<file path="src/rtl/fifo_wr_arb_if.sv">
// Handshake bundle for fifo_wr_arb: two write producers, one reader, and the FIFO memory strobes.
interface fifo_wr_arb_if #(
  parameter int unsigned WIDTH = 8,
  parameter int unsigned DEPTH = 8
);
  localparam int unsigned CW = $clog2(DEPTH) + 1;

  logic             req0, req1;
  logic [WIDTH-1:0] data0, data1;
  logic             gnt0, gnt1;
  logic             rd_req, rd_valid;
  logic [WIDTH-1:0] rd_data;
  logic             fifo_we, fifo_re;
  logic [WIDTH-1:0] fifo_wdata, fifo_rdata;
  logic             full, empty;
  logic [CW-1:0]    count;

  modport slave (
    input  req0, req1, data0, data1, rd_req, fifo_rdata,
    output gnt0, gnt1, rd_valid, rd_data, fifo_we, fifo_re, fifo_wdata, full, empty, count
  );

  modport master (
    output req0, req1, data0, data1, rd_req, fifo_rdata,
    input  gnt0, gnt1, rd_valid, rd_data, fifo_we, fifo_re, fifo_wdata, full, empty, count
  );
endinterface

</file>
<file path="src/rtl/fifo_wr_arb.sv">
// Two-producer write arbiter with occupancy tracking and a fixed-latency read sequencer.
// Define ARB_FIXED_PRIO_EN to give producer 0 priority instead of round-robin.
module fifo_wr_arb #(
  parameter int unsigned WIDTH = 8,
  parameter int unsigned DEPTH = 8
) (
  input  logic          clk,
  input  logic          rst_n,
  fifo_wr_arb_if.slave  bus
);
  localparam int unsigned   CW      = $clog2(DEPTH) + 1;
  localparam logic [CW-1:0] DEPTH_C = CW'(DEPTH);

  typedef enum logic [1:0] {R_IDLE, R_ISSUE, R_DATA} rd_state_t;

  rd_state_t        state_q, state_d;
  logic             gnt0_q, gnt1_q, we_q, re_q, rvalid_q, last_q;
  logic             gnt0_d, gnt1_d, we_d, re_d, rvalid_d, last_d;
  logic [WIDTH-1:0] wdata_q, wdata_d, rdata_q, rdata_d;
  logic [CW-1:0]    count_q, count_d;
  logic             full_q, empty_q;
  logic             elig0, elig1, pick1;

  // Eligibility uses the registered count, so a read retiring at this edge cannot unblock a full FIFO.
  always_comb begin
    elig0 = bus.req0 && !gnt0_q && (count_q < DEPTH_C);
    elig1 = bus.req1 && !gnt1_q && (count_q < DEPTH_C);
`ifdef ARB_FIXED_PRIO_EN
    pick1 = elig1 && !elig0;
`else
    pick1 = elig1 && (!elig0 || !last_q);
`endif
    gnt1_d  = pick1;
    gnt0_d  = elig0 && !pick1;
    we_d    = elig0 || elig1;
    wdata_d = wdata_q;
    last_d  = last_q;
    if (gnt1_d) begin
      wdata_d = bus.data1;
      last_d  = 1'b1;
    end else if (gnt0_d) begin
      wdata_d = bus.data0;
      last_d  = 1'b0;
    end
  end

  always_comb begin
    state_d  = state_q;
    re_d     = 1'b0;
    rvalid_d = 1'b0;
    rdata_d  = rdata_q;
    unique case (state_q)
      R_IDLE:  if (bus.rd_req && (count_q != '0)) state_d = R_ISSUE;
      R_ISSUE: begin
        re_d    = 1'b1;
        state_d = R_DATA;
      end
      R_DATA: begin
        rdata_d  = bus.fifo_rdata;
        rvalid_d = 1'b1;
        state_d  = R_IDLE;
      end
      default: state_d = R_IDLE;
    endcase
  end

  always_comb begin
    count_d = count_q;
    if (we_d && !re_d)      count_d = count_q + CW'(1);
    else if (re_d && !we_d) count_d = count_q - CW'(1);
  end

  always_ff @(posedge clk or negedge rst_n) begin
    if (!rst_n) begin
      state_q  <= R_IDLE;
      gnt0_q   <= 1'b0;
      gnt1_q   <= 1'b0;
      we_q     <= 1'b0;
      re_q     <= 1'b0;
      rvalid_q <= 1'b0;
      last_q   <= 1'b1;
      wdata_q  <= '0;
      rdata_q  <= '0;
      count_q  <= '0;
      full_q   <= 1'b0;
      empty_q  <= 1'b1;
    end else begin
      state_q  <= state_d;
      gnt0_q   <= gnt0_d;
      gnt1_q   <= gnt1_d;
      we_q     <= we_d;
      re_q     <= re_d;
      rvalid_q <= rvalid_d;
      last_q   <= last_d;
      wdata_q  <= wdata_d;
      rdata_q  <= rdata_d;
      count_q  <= count_d;
      full_q   <= (count_d == DEPTH_C);
      empty_q  <= (count_d == '0);
    end
  end

  assign bus.gnt0       = gnt0_q;
  assign bus.gnt1       = gnt1_q;
  assign bus.fifo_we    = we_q;
  assign bus.fifo_wdata = wdata_q;
  assign bus.fifo_re    = re_q;
  assign bus.rd_valid   = rvalid_q;
  assign bus.rd_data    = rdata_q;
  assign bus.count      = count_q;
  assign bus.full       = full_q;
  assign bus.empty      = empty_q;
endmodule
</file>
<file path="src/flat_wrapper.sv">
// flat-port wrapper written by rule: the top's interface ports become plain ports
module fifo_wr_arb_flat 
#(
  parameter int unsigned WIDTH = 8,
  parameter int unsigned DEPTH = 8
)
  (clk, rst_n, bus_req0, bus_req1, bus_data0, bus_data1, bus_rd_req, bus_fifo_rdata, bus_gnt0, bus_gnt1, bus_rd_valid, bus_rd_data, bus_fifo_we, bus_fifo_re, bus_fifo_wdata, bus_full, bus_empty, bus_count);
  fifo_wr_arb_if #(.WIDTH(WIDTH), .DEPTH(DEPTH)) bus_i ();
  input  logic clk;
  input  logic rst_n;
  input wire logic [$bits(bus_i.req0)-1:0] bus_req0;
  input wire logic [$bits(bus_i.req1)-1:0] bus_req1;
  input wire logic [$bits(bus_i.data0)-1:0] bus_data0;
  input wire logic [$bits(bus_i.data1)-1:0] bus_data1;
  input wire logic [$bits(bus_i.rd_req)-1:0] bus_rd_req;
  input wire logic [$bits(bus_i.fifo_rdata)-1:0] bus_fifo_rdata;
  output wire logic [$bits(bus_i.gnt0)-1:0] bus_gnt0;
  output wire logic [$bits(bus_i.gnt1)-1:0] bus_gnt1;
  output wire logic [$bits(bus_i.rd_valid)-1:0] bus_rd_valid;
  output wire logic [$bits(bus_i.rd_data)-1:0] bus_rd_data;
  output wire logic [$bits(bus_i.fifo_we)-1:0] bus_fifo_we;
  output wire logic [$bits(bus_i.fifo_re)-1:0] bus_fifo_re;
  output wire logic [$bits(bus_i.fifo_wdata)-1:0] bus_fifo_wdata;
  output wire logic [$bits(bus_i.full)-1:0] bus_full;
  output wire logic [$bits(bus_i.empty)-1:0] bus_empty;
  output wire logic [$bits(bus_i.count)-1:0] bus_count;
  assign bus_i.req0 = bus_req0;
  assign bus_i.req1 = bus_req1;
  assign bus_i.data0 = bus_data0;
  assign bus_i.data1 = bus_data1;
  assign bus_i.rd_req = bus_rd_req;
  assign bus_i.fifo_rdata = bus_fifo_rdata;
  assign bus_gnt0 = bus_i.gnt0;
  assign bus_gnt1 = bus_i.gnt1;
  assign bus_rd_valid = bus_i.rd_valid;
  assign bus_rd_data = bus_i.rd_data;
  assign bus_fifo_we = bus_i.fifo_we;
  assign bus_fifo_re = bus_i.fifo_re;
  assign bus_fifo_wdata = bus_i.fifo_wdata;
  assign bus_full = bus_i.full;
  assign bus_empty = bus_i.empty;
  assign bus_count = bus_i.count;
  fifo_wr_arb #(.WIDTH(WIDTH), .DEPTH(DEPTH)) u_core (.clk(clk), .rst_n(rst_n), .bus(bus_i));
endmodule
</file>
<file path="config.mk">
export PLATFORM = asap7
export DESIGN_NAME = fifo_wr_arb_flat
export DESIGN_NICKNAME = d
export VERILOG_FILES = /design/src/rtl/fifo_wr_arb_if.sv /design/src/rtl/fifo_wr_arb.sv /design/src/flat_wrapper.sv
export SDC_FILE = /design/constraint.sdc
export NUM_CORES = 1
export LEC_CHECK = 0
export CAP_MARGIN = 30
export CORE_MARGIN = 2
export CORE_UTILIZATION = 35
export CORNER = BC
export DETAILED_ROUTE_END_ITERATION = 10
export DONT_BUFFER_PORTS = 1
export PLACE_DENSITY_LB_ADDON = 0.2
export SYNTH_ARGS = -nofsm -noshare
export SYNTH_HDL_FRONTEND = slang
export SYNTH_SLANG_ARGS = --single-unit
</file>
<file path="constraint.sdc">
# times in ps, capacitances in fF
create_clock -name clk -period 218 [get_ports clk]
set_input_delay 43.6 -clock clk [delete_from_list [all_inputs] [get_ports clk]]
set_output_delay 43.6 -clock clk [all_outputs]
set_load 1 [all_outputs]
</file>
==> results of run 1 <==
==> per-stage QoR <==
stage	worst slack [ps]	cells	hold slack (ps)
final	48.35	221	3.471
after global routing	43.17	221	1.235
after CTS	49.33	221	2.208
after detailed placement	54.14	212	27.67
after global placement	56.01	212	27.79
after floorplan	57.34	161	17.81
==> power by group through the flow <==
stage	clock, W	combinational [W]	sequential [W]
floorplan	0	0.000366	0.000409
global placement	0	0.000388	0.000416
detailed placement	0	0.000392	0.000418
CTS	0.000161	0.000397	0.000412
global route	0.000166	0.000416	0.000419
finish	0.000156	0.000392	0.000413
==> critical path, cell delays in order (launching register included) <==
cell and delay, ps:
DFFASRHQNx1 53, AO22x2 29, NAND2x2 23, INVx4 11, AO32x1 27, XNOR2x1 10
==> area by class of cell <==
cell class	instances	area, sq um
Multi-Input combinational cell	65	7.203
Tap cell	54	1.575
Fill cell	293	31.19
Tie cell	30	1.312
Inverter	33	1.545
Clock buffer	8	0.8456
Timing Repair Buffer	1	0.07290
Sequential cell	30	11.37
==> cells in the final DEF (no fill, tap or decap), drive strengths merged <==
cell and n:
AND2 2, AND3 4, AND4 2, AO21 17, AO22 9, AO32 4, AOI22 1, BUF 9
DFFASRHQN 30, INV 33, NAND2 3, NAND3 1, NOR2 8, OA21 3, OA211 2, OR3 2
OR4 1, OR5 1, TIEHI 30, XNOR2 5
==> registers in the layout (all words and copies together) (netlist names), 2 cells and up <==
| name | cells |
|---|---|
| u_core.bus.fifo_wdata | 8 |
| u_core.state_q | 2 |
| u_core.bus.rd_data | 8 |
| u_core.bus.count | 4 |
==> Yosys cell counts (all sizes together), types with 2 or more instances <==
master / instances
AND2: 2
AND4: 2
NOR2: 8
NAND2: 3
BUF: 3
XNOR2: 5
AO22: 9
OA211: 2
AO21: 17
INV: 33
OA21: 3
OR3: 2
DFFASRHQN: 30
AND3: 4
AO32: 4
==> logic make-up after synthesis <==
kind of cell / after synthesis / share of synthesized area (%)
AND/OR/NAND/NOR: 24 / 11.85
AO/OA/AOI/OAI: 36 / 19.23
buffers and inverters: 36 / 9.368
XOR/XNOR: 5 / 3.974
other: 1 / 0.2129
flip-flops: 30 / 55.36
==> worst max path at each step <==
stage / from / end / slack [ps] / cells after the start
6_report: u_core.bus.gnt1$_DFF_PN0_ / u_core.bus.count[2]$_DFF_PN0_ / 48 / 5
5_1_grt: u_core.bus.gnt1$_DFF_PN0_ / u_core.bus.count[2]$_DFF_PN0_ / 43 / 5
4_1_cts: u_core.bus.gnt1$_DFF_PN0_ / u_core.bus.count[2]$_DFF_PN0_ / 49 / 5
3_5_place_dp: u_core.bus.gnt0$_DFF_PN0_ / u_core.bus.count[3]$_DFF_PN0_ / 54 / 4
3_3_place_gp: u_core.bus.gnt1$_DFF_PN0_ / u_core.bus.count[2]$_DFF_PN0_ / 56 / 5
2_1_floorplan: u_core.bus.gnt0$_DFF_PN0_ / u_core.bus.empty$_DFF_PN1_ / 57 / 5
==> layer usage <==
| layer | vias up | wire [um] | global-route usage (%) |
|---|---|---|---|
| M4 | 29 | 69 | 3.757 |
| M1 | 466 | - | - |
| M5 | 0 | 27 | 1.688 |
| M6 | 0 | 0 | 0 |
| M7 | - | 0 | 0 |
| M2 | 719 | 166 | 7.437 |
| M3 | 104 | 181 | 6.792 |
==> what timing repair did <==
item,in CTS,in global routing
endpoints found under the hold margin,30,0
hold buffers,1,0
setup buffers,0,0
==> flow_summary.rst, run 1 <==
.. list-table::
   :header-rows: 1

   * - Metric
     - Value
   * - Gr ovfl total
     - 0
   * - Highest achievable clock rate
     - 5894 MHz
   * - HP Class
     - input port to flop
   * - Detailed placement HPWL
     - around 350 um
   * - Proportion of layout cells with a drive suffix above 1
     - 22.16%
   * - Hold Path Stages
     - 1
   * - Post-synthesis cell type with the largest combined area
     - DFFASRHQNx1
   * - Share of the yosys chip area belonging to registers
     - 55.36%
   * - Worst flop-to-flop path startpoint
     - u_core.bus.gnt1$_DFF_PN0_
   * - Number of nets in the layout
     - around 200
   * - Run status
     - completed
   * - Clock tree from TritonCTS
     - built
   * - Share of the synthesized area in the top cell type
     - between 50% and 60%
   * - Data required time of the worst path
     - between 200 and 250 ps
   * - Cell depth of the worst flop-to-flop path
     - 5
   * - Portion of the clock cycle consumed by the worst path in the final layout
     - 77.82%
   * - Mapped Avg Cell Area
     - ~0.16 sq um
   * - Actual slew at the worst max-slew pin
     - around 110 ps
   * - Switching share of power
     - around 36%
   * - Max-Cap Viols
     - 0
   * - Area of the core
     - roughly 55 sq um
   * - Worst setup EP type
     - flop
   * - Relative slew slack
     - between 60% and 70%
   * - Critical path data arrival time
     - 191 ps
   * - Total Die Area
     - between 100 and 150 sq um
   * - Iteration count of the initial detailed-routing pass
     - 2
   * - Number of sinks on the clock net
     - 30
   * - Avg Vias per Cell
     - 5.964
   * - # setup viols final
     - 0
   * - Post-DR wirelength/cell
     - roughly 2.0 um
   * - GRT Overall Usage
     - 3.949%
   * - Fraction of registers with async set or reset after synthesis
     - 100.0%
   * - Final max-slew violation count
     - 0
   * - Number of buffers created by CTS
     - 5
   * - Number of instances resized during post-cts repair
     - 0
   * - Critical Path Source Type
     - flop
   * - Clk root buf
     - BUFx2
   * - End of the worst register-to-register path
     - u_core.bus.count[2]$_DFF_PN0_
   * - DRC violations left
     - 0
   * - Clock-pin slew reported for the worst setup and hold paths after clock tree synthesis
     - 21 ps
   * - Count of port buffers added during placement
     - 0
   * - Internal power
     - slightly above 0.0006 W
   * - Depth of the CTS H-tree
     - 2
   * - Yosys Warn Count
     - 1
   * - Fin Clk Skew
     - 3.592 ps
   * - Setup CP Type
     - flop to flop
   * - Clock power share
     - 16.3%
   * - Power per unit of standard cell area
     - around 40000 mW/mm^2
   * - Number of global-route vias before repair
     - 1277
   * - Maximum resistive drop on vdd
     - 0.005366 V
   * - Destination of the worst hold path
     - u_core.state_q[0]$_DFFE_PN0P_
   * - Die width
     - 11.66 um
   * - Combinational group share of total power
     - 40.8%
   * - Area post-placement
     - 23.01 sq um
   * - Number of top-level design ports
     - 56
   * - Number of DRC violations after detailed-routing iteration 0
     - 20
   * - Mapped Area
     - approximately 21 sq um
   * - Cell area after layout
     - between 20 and 25 sq um
   * - Hold Path Origin
     - bus_rd_req
   * - First-pass GRT wire length
     - between 600 and 700 um
   * - Clk buf depth
     - 2
   * - Most used flip-flop cell after synthesis
     - DFFASRHQNx1
   * - Area grow syn2layout
     - 16.47%
   * - Count of final hold-check violations
     - 0
   * - Sum Neg Setup Slack
     - 0 ps
   * - Worst skew pair latency
     - 37 ps
   * - Worst-path fanout max
     - 13
   * - Total Routed Length
     - 444 um
   * - Unrepaired setup endpoints after global routing
     - false
   * - Post-DRT Antenna Nets
     - 0
   * - Synth area leaders
     - DFFASRHQNx1 55%, INVx1 6.0%, AO22x1 5.1%
   * - Number of register bits inferred by synthesis
     - 30
   * - R2R setup slack
     - just under 50 ps
   * - Final weighted congestion in routability-driven placement
     - ~0.56
   * - Overall power consumption
     - about 0.00096 W
   * - Clock period minus worst slack
     - 169.7 ps
   * - Initial Util
     - 37.28%
   * - Final cell utilization of the core
     - 43.41%
   * - Leakage Power
     - 9.343 nW
   * - Portion of total power attributed to sequential cells
     - 42.9%
   * - Count of vias placed by the detailed router
     - 1318
   * - Largest net degree at the start of global routing
     - 31
   * - Placement Rows
     - 27
   * - Die Ht
     - ~12 um
   * - Diodes inserted
     - 0
   * - Instance count of the mapped netlist
     - around 130
   * - Synth unique cells
     - 30
   * - NetSw
     - 0.0003421 W
(Power assumes the default switching activity.)
==> inputs of run 2 (changes only) <==
ABC_AREA = 1   (was not set)
clock period = 140 ps   (was 218 ps; I/O delays follow)
==> run 2 against run 1 <==
  * The run now ends with negative setup slack unresolved
  * Core utilization is 10 points higher
  * Clock skew shrank 1.1 ps
  * Area after synthesis up 16%
  * Global-route usage up 0.73 points
  * Largest power group is now combinational cells
  * Critical endpoint is now u_core.bus.full$_DFF_PN0_
==> flow_summary.rst, run 2 <==
.. list-table::
   :header-rows: 1

   * - Metric
     - Value
   * - Run status
     - complete, but fails checks
   * - Violated checks
     - negative setup slack
   * - Placement Rows
     - 29 (+7.4%)
   * - End of the worst register-to-register path
     - u_core.bus.full$_DFF_PN0_
   * - Clock-pin slew reported for the worst setup and hold paths after clock tree synthesis
     - 21 ps (about the same)
   * - Area grow syn2layout
     - 44.28%
   * - Diodes inserted
     - 0 (unchanged)
   * - Final weighted congestion in routability-driven placement
     - 0.5424 (-2.6%)
   * - Setup CP Type
     - flop to flop
   * - Leakage Power
     - 17.37 nW (+86%)
   * - Count of port buffers added during placement
     - 0 (unchanged)
   * - Mapped Area
     - 23.84 sq um (+16%)
   * - Crit-path max cell delay
     - 48 ps (-5 ps)
   * - Unrepaired setup endpoints after global routing
     - true
   * - First-pass GRT wire length
     - 896 um (+32%)
   * - Count of final hold-check violations
     - 0 (unchanged)
   * - Total Routed Length
     - 568 um (+28%)
   * - Cell depth of the worst flop-to-flop path
     - 7 (+2)
   * - Number of cells on the critical path
     - 7 (+2)
   * - # setup viols final
     - 25 (+25)
   * - Depth of the CTS H-tree
     - 2 (unchanged)
   * - Clk buf depth
     - 2 (unchanged)
   * - Number of top-level design ports
     - 56 (unchanged)
   * - Cell area after layout
     - 34.39 sq um (+44%)
   * - Power per unit of standard cell area
     - 64020 mW/mm^2 (+59%)
   * - Share of the yosys chip area belonging to registers
     - 47.71% (-7.7 points)
   * - Clock tree from TritonCTS
     - built
   * - Number of nets in the layout
     - 288 (+48%)
   * - Instance count of the mapped netlist
     - 162 (+23%)
   * - Max-Cap Viols
     - 0 (unchanged)
   * - Commonest non-fill, non-tap cells in the layout
     - 30 x BUFx3, 30 x DFFASRHQNx1, 30 x TIEHIx1, 28 x INVx1, 27 x BUFx2
   * - Setup WS post-layout
     - -38.00 ps (-86.34 ps)
   * - Initial Util
     - 37.34% (+0.062 points)
   * - Worst flop-to-flop path startpoint
     - u_core.bus.count[3]$_DFF_PN0_
   * - Post-synthesis cell type with the largest combined area
     - DFFASRHQNx1
   * - Critical Path Source Type
     - flop
   * - Most used flip-flop cell after synthesis
     - DFFASRHQNx1
   * - Actual slew at the worst max-slew pin
     - 101.7 ps (-3.894 ps)
   * - DRC violations left
     - 0 (unchanged)
   * - Worst-path fanout max
     - 5 (-8)
   * - Critical path data arrival time
     - 201 ps (+10 ps)
   * - Proportion of layout cells with a drive suffix above 1
     - 43.08% (+21 points)
   * - Data required time of the worst path
     - 163 ps (-76 ps)
   * - Count of vias placed by the detailed router
     - 1752 (+33%)
   * - Synth area leaders
     - DFFASRHQNx1 48%, NOR2x1 9.9%, INVx1 5.5%
   * - Fin Clk Skew
     - 2.453 ps (-1.139 ps)
   * - Yosys Warn Count
     - 1 (unchanged)
   * - # placed instances
     - 274 (+29%)
   * - Number of DRC violations after detailed-routing iteration 0
     - 56 (+180%)
   * - Maximum resistive drop on vdd
     - 0.01085 V (+100%)
   * - Post-DRT Antenna Nets
     - 0 (unchanged)
   * - Clock period minus worst slack
     - 178.0 ps (+8.341 ps)
   * - HP Class
     - input port to flop
   * - Number of sinks on the clock net
     - 30 (unchanged)
   * - Area of the core
     - 63.85 sq um (+16%)
   * - List of cells traversed by the critical path
     - BUFx6f, NAND3x2, BUFx3, AOI21x1, AOI211x1, OAI21x1, NOR2x2
   * - Pre-CTS setup slack
     - -36.38 ps (-90.51 ps)
   * - Mapped Avg Cell Area
     - 0.1471 sq um (-5.4%)
   * - Post-DR wirelength/cell
     - 1.786 um (-11%)
   * - Die width
     - 12.25 um (+5.1%)
   * - Critical-path cell with the highest stage delay
     - DFFASRHQNx1
   * - Clk root buf
     - BUFx2
   * - Capture point of the worst path
     - u_core.bus.full$_DFF_PN0_
   * - Buf/Inv on CP
     - 2 (+1)
   * - Portion of the clock cycle consumed by the worst path in the final layout
     - 127.1% (+49 points)
   * - Share of the synthesized area in the top cell type
     - 47.71% (-7.7 points)
   * - Relative slew slack
     - 68.22% (+1.2 points)
   * - Detailed placement HPWL
     - 427.8 um (+21%)
   * - Avg Vias per Cell
     - 5.509 (-7.6%)
   * - Worst setup path start
     - u_core.bus.count[3]$_DFF_PN0_
   * - Largest delay contributor family on the critical path
     - compound AO/OA/AOI/OAI gates
   * - Number of register bits inferred by synthesis
     - 30 (unchanged)
   * - Most numerous cell types in the synthesized netlist
     - 30 x DFFASRHQNx1, 30 x INVx1, 27 x NOR2x1, 10 x OA21x2, 9 x AO21x1
   * - Total Die Area
     - 150.1 sq um (+10%)
   * - Number of buffers created by CTS
     - 5 (unchanged)
   * - Worst setup EP type
     - flop
   * - Number of global-route vias before repair
     - 1754 (+37%)
   * - Die Ht
     - 12.25 um (+5.1%)
   * - Final max-slew violation count
     - 0 (unchanged)
   * - Synth unique cells
     - 25 (-17%)
   * - Fraction of registers with async set or reset after synthesis
     - 100.0% (unchanged)
   * - Overall power consumption
     - 0.002202 W (+130%)
   * - Worst skew pair latency
     - 36 ps (about the same)
   * - Non-filler instance count after layout
     - 318 (+44%)
   * - Gr ovfl total
     - 0 (unchanged)
   * - Highest achievable clock rate
     - 5618 MHz (-4.7%)
   * - Smallest hold slack
     - 2.309 ps (-1.162 ps)
   * - Iteration count of the initial detailed-routing pass
     - 4 (+2)
   * - Area post-placement
     - 29.15 sq um (+27%)
   * - Largest net degree at the start of global routing
     - 31 (unchanged)
   * - R2R setup slack
     - -38 ps (-86 ps)
   * - GRT Overall Usage
     - 4.677% (+0.73 points)
-- run 2: changes by cell type in the layout (fill, tap and decap cells not counted), moves of 10 or more --
cell	before	now
NOR2x2	1	11
NOR2x1	7	21
BUFx6f	0	12
BUFx2	7	27
BUFx3	0	30
-- run 2: what timing repair did --
action	CTS	global route
endpoints found under the setup margin	25	32
hold buffers	18	3
gates resized for setup	25	12
pin swaps	10	3
cloned	4	1
hold endpoints to repair	47	3
setup buffers	7	3
-- run 2: cell families (layout without fill, tap and decap cells) --
group                    Yosys count  count (layout)  share of synthesized area [%]
other                              1              30                         0.1835
AND/OR/NAND/NOR                   50              52                          23.36
XOR/XNOR                           2               2                          1.346
flip-flops                        30              30                          47.71
adder cells (fa/ha/maj)            1               1                         0.5505
AO/OA/AOI/OAI                     38              38                          18.10
buffers and inverters             40             107                          8.746
-- run 2: worst min-delay path by stage --
stage                       from                           endpoint  cells after the start
3_3_place_gp               rst_n  u_core.bus.rd_data[1]$_DFFE_PN0P_                      0
3_5_place_dp               rst_n  u_core.bus.rd_data[1]$_DFFE_PN0P_                      0
5_1_grt        bus_fifo_rdata[6]  u_core.bus.rd_data[6]$_DFFE_PN0P_                      2
4_1_cts        bus_fifo_rdata[7]  u_core.bus.rd_data[7]$_DFFE_PN0P_                      2
6_report       bus_fifo_rdata[6]  u_core.bus.rd_data[6]$_DFFE_PN0P_                      2
2_1_floorplan              rst_n         u_core.bus.empty$_DFF_PN1_                      0
-- run 2: stage by stage --
stage	util, %	TNS (ps)
after floorplan	-	-304.8
after global placement	45.65	-433.6
after detailed placement	45.65	-482.1
after CTS	51.82	-513.7
after global routing	53.87	-734.7
final	53.87	-599.8
-- run 2: power by group --
part           total, W  internal, W  switching, W
sequential     0.000648     0.000519      0.000129
clock          0.000247     0.000137      0.000110
combinational   0.00131     0.000677      0.000630
-- run 2: final cells by class --
class / count / area (sq um)
fillers: 340 / 29.45
flip-flops and latches: 30 / 11.37
multi-input cells: 93 / 11.15
repair buffers: 65 / 6.430
well taps: 58 / 1.691
inverters: 34 / 1.589
tie cells: 30 / 1.312
clock buffers: 8 / 0.8456
-- run 2: worst reg2reg max path, delay by kind of cell, from the launching register on --
kind | cells | stage delay [ps]
compound gates | 3 | 54
flops | 1 | 48
buf+inv | 2 | 37
simple gates | 2 | 26
-- run 2: layer usage --
metal | up-vias | wire length, um | GRT usage (%) | part of all wire, %
M1 | 674 | - | - | -
M2 | 965 | 199 | 8.684 | 35
M3 | 82 | 284 | 9.517 | 50
M4 | 31 | 58 | 2.921 | 10
M5 | 0 | 25 | 1.717 | 4.4
M6 | 0 | 0 | 0 | 0
M7 | - | 0 | 0 | 0
==> inputs of run 3 (changes only) <==
ABC_AREA = not set   (was 1)
ABC_CLOCK_PERIOD_IN_PS = 140   (was not set)
CTS_BUF_LIST = BUFx8_ASAP7_75t_R   (was not set)
==> run 3 against run 2 <==
  * Critical path type unchanged
  * Maximum frequency grew 16%
  * Clock power grew 27%
  * Die area shrank 9.4%
  * Critical endpoint is now u_core.bus.count[3]$_DFF_PN0_
  * Routed wire length down 11%
  * First-iteration DRC count down 54%
  * Count of clock-buffer cells in the layout decreased by 2
  * Critical path depth is 3 lower
  * Non-clock buffer count down 22
  * Cell count shrank 16%
  * Sequential power shrank 6.9%
  * The flow still finishes with violations (negative setup slack)
  * Worst setup slack better by 24 ps
  * Largest power group unchanged
  * Highest routed layer unchanged
  * Sequential cell count did not move
==> flow_summary.rst, run 3 (synthesis gave the netlist of run 1 again) <==
.. list-table::
   :header-rows: 1

   * - Metric
     - Value
   * - Run status
     - complete, but fails checks
   * - Violated checks
     - negative setup slack
   * - Post-DRT Antenna Nets
     - 0 (unchanged)
   * - Fin Clk Skew
     - 1.550 ps (-0.9027 ps)
   * - Non-filler instance count after layout
     - 266 (-16%)
   * - Worst skew pair latency
     - 35 ps (about the same)
   * - Total Routed Length
     - 503 um (-11%)
   * - Count of vias placed by the detailed router
     - 1515 (-14%)
   * - Clock-pin slew reported for the worst setup and hold paths after clock tree synthesis
     - 10 ps (-10 ps)
   * - Number of top-level design ports
     - 56 (unchanged)
   * - Largest net degree at the start of global routing
     - 31 (unchanged)
   * - Overall power consumption
     - 0.001847 W (-16%)
   * - Cell depth of the worst flop-to-flop path
     - 4 (-3)
   * - Highest achievable clock rate
     - 6514 MHz (+16%)
   * - GRT Overall Usage
     - 4.598% (-0.079 points)
   * - Die Ht
     - 11.66 um (-4.8%)
   * - Worst setup EP type
     - flop
   * - Count of final hold-check violations
     - 0 (unchanged)
   * - # placed instances
     - 231 (-16%)
   * - Buf/Inv on CP
     - 0 (-2)
   * - Setup CP Type
     - flop to flop
   * - List of cells traversed by the critical path
     - AO22x2, NAND2x1, OR5x1, NAND3x1
   * - DRC violations left
     - 0 (unchanged)
   * - Commonest non-fill, non-tap cells in the layout
     - 30 x DFFASRHQNx1, 30 x TIEHIx1, 27 x INVx1, 18 x BUFx3, 17 x BUFx2
   * - End of the worst register-to-register path
     - u_core.bus.count[3]$_DFF_PN0_
   * - Clk root buf
     - BUFx8
   * - Actual slew at the worst max-slew pin
     - 100.0 ps (-1.701 ps)
   * - Final cell utilization of the core
     - 52.14% (-1.7 points)
   * - Data required time of the worst path
     - 161 ps (-2 ps)
   * - Area of the core
     - 55.11 sq um (-14%)
   * - Portion of the clock cycle consumed by the worst path in the final layout
     - 109.7% (-17 points)
   * - Area post-placement
     - 24.96 sq um (-14%)
   * - Hold Path Origin
     - bus_rd_req
   * - Diodes inserted
     - 0 (unchanged)
   * - Post-DR wirelength/cell
     - 1.891 um (+5.9%)
   * - Relative slew slack
     - 68.75% (+0.53 points)
   * - Number of DRC violations after detailed-routing iteration 0
     - 26 (-54%)
   * - Proportion of layout cells with a drive suffix above 1
     - 40.09% (-3.0 points)
   * - Critical Path Source Type
     - flop
   * - Destination of the worst hold path
     - u_core.state_q[0]$_DFFE_PN0P_
   * - Crit-path max cell delay
     - 48 ps (about the same)
   * - Max-Cap Viols
     - 0 (unchanged)
   * - Final max-slew violation count
     - 0 (unchanged)
   * - Hold Path Stages
     - 2 (unchanged)
   * - Depth of the CTS H-tree
     - 2 (unchanged)
   * - Detailed placement HPWL
     - 371.5 um (-13%)
   * - Number of sinks on the clock net
     - 30 (unchanged)
   * - Leakage Power
     - 13.64 nW (-21%)
   * - Placement Rows
     - 27 (-6.9%)
   * - Maximum resistive drop on vdd
     - 0.008591 V (-21%)
   * - HP Class
     - input port to flop
   * - Total Die Area
     - 136.0 sq um (-9.4%)
   * - Area grow syn2layout
     - 39.89%
   * - Die width
     - 11.66 um (-4.8%)
   * - Final weighted congestion in routability-driven placement
     - 0.5375 (-0.90%)
   * - Initial Util
     - 37.28% (-0.062 points)
   * - Worst flop-to-flop path startpoint
     - u_core.bus.gnt0$_DFF_PN0_
   * - Avg Vias per Cell
     - 5.695 (+3.4%)
   * - R2R setup slack
     - -14 ps (+24 ps)
   * - Worst-path fanout max
     - 6 (+1)
   * - Clock period minus worst slack
     - 153.5 ps (-24.48 ps)
   * - Clk buf depth
     - 2 (unchanged)
   * - Setup WS post-layout
     - -13.52 ps (+24.48 ps)
   * - Count of port buffers added during placement
     - 0 (unchanged)
   * - Critical path data arrival time
     - 174 ps (-27 ps)
   * - Iteration count of the initial detailed-routing pass
     - 2 (-2)
   * - Number of nets in the layout
     - 240 (-17%)
   * - Largest delay contributor family on the critical path
     - simple AND/OR/NAND/NOR gates
   * - First-pass GRT wire length
     - 787 um (-12%)
   * - Clock tree from TritonCTS
     - built
   * - Number of buffers created by CTS
     - 5 (unchanged)
   * - Unrepaired setup endpoints after global routing
     - true
   * - Power per unit of standard cell area
     - 64280 mW/mm^2 (+0.40%)
   * - Number of global-route vias before repair
     - 1512 (-14%)
   * - # setup viols final
     - 18 (-28%)
   * - Pre-CTS setup slack
     - -13.86 ps (+22.51 ps)
   * - Critical-path cell with the highest stage delay
     - DFFASRHQNx1
   * - Gr ovfl total
     - 0 (unchanged)
   * - Cell area after layout
     - 28.74 sq um (-16%)
run 3: cell types whose count changed in the layout (fill, tap and decap cells not counted), sizes merged, moves of 3 or more:
cell / delta
AO21: +8
AO22: +9
NOR2: -24
NAND3: -4
AOI21: -3
BUF: -24
OA21: -6
AO221: -8
XNOR2: +5
AO32: +4
OAI21: -7
run 3: worst max path at each step:
stage	start	endpoint	slack, ps	cells past startpoint
6_report	u_core.bus.gnt0$_DFF_PN0_	u_core.bus.count[3]$_DFF_PN0_	-14	4
5_1_grt	u_core.bus.gnt1$_DFF_PN0_	u_core.bus.count[1]$_DFF_PN0_	-16	5
4_1_cts	u_core.bus.gnt0$_DFF_PN0_	u_core.bus.count[3]$_DFF_PN0_	-13	5
3_5_place_dp	u_core.bus.gnt0$_DFF_PN0_	u_core.bus.count[2]$_DFF_PN0_	-14	5
3_3_place_gp	u_core.bus.gnt0$_DFF_PN0_	u_core.bus.count[2]$_DFF_PN0_	-12	5
2_1_floorplan	u_core.bus.gnt0$_DFF_PN0_	u_core.bus.empty$_DFF_PN1_	-21	5
run 3: final cells by class:
type | instances | area (sq um)
clock buffers | 6 | 1.050
flip-flops and latches | 30 | 11.37
tie cells | 30 | 1.312
well taps | 54 | 1.575
multi-input cells | 68 | 7.742
clock inverters | 2 | 0.1021
inverters | 33 | 1.604
fillers | 293 | 26.38
repair buffers | 43 | 3.980
run 3: metal layers:
| metal | wire length, um | part of all wire [%] | track usage [%] |
|---|---|---|---|
| M6 | 0 | 0 | 0 |
| M3 | 231 | 46 | 8.758 |
| M7 | 0 | 0 | 0 |
| M4 | 66 | 13 | 2.818 |
| M5 | 33 | 6.6 | 2.352 |
| M2 | 172 | 34 | 8.715 |
run 3: worst reg2reg max path, delay by kind of cell, from the launching register on:
family           cells  stage delay [ps]
AO/OA/AOI/OAI        1               28
AND/OR/NAND/NOR      3               63
flip-flops           1               48
run 3: timing repair:
action / CTS / global route
hold endpoints to repair: 46 / 0
setup buffers: 7 / 0
gates resized for setup: 7 / 3
pin swaps: 7 / 2
hold buffers: 17 / 0
gates cloned: 3 / 0
endpoints found under the setup margin: 26 / 20
run 3: power by group:
| group | total, W | switching [W] | internal, W |
|---|---|---|---|
| clock | 0.000313 | 0.000116 | 0.000197 |
| combinational | 0.000932 | 0.000419 | 0.000512 |
| sequential | 0.000603 | 0.0000781 | 0.000525 |
run 3: per-stage QoR:
stage,hold WS [ps],TNS (ps)
after floorplan,2.208,-186.5
after global placement,11.15,-135.9
after detailed placement,10.21,-169.1
after CTS,2.926,-158.8
after global routing,2.802,-211.7
final,3.481,-158.4
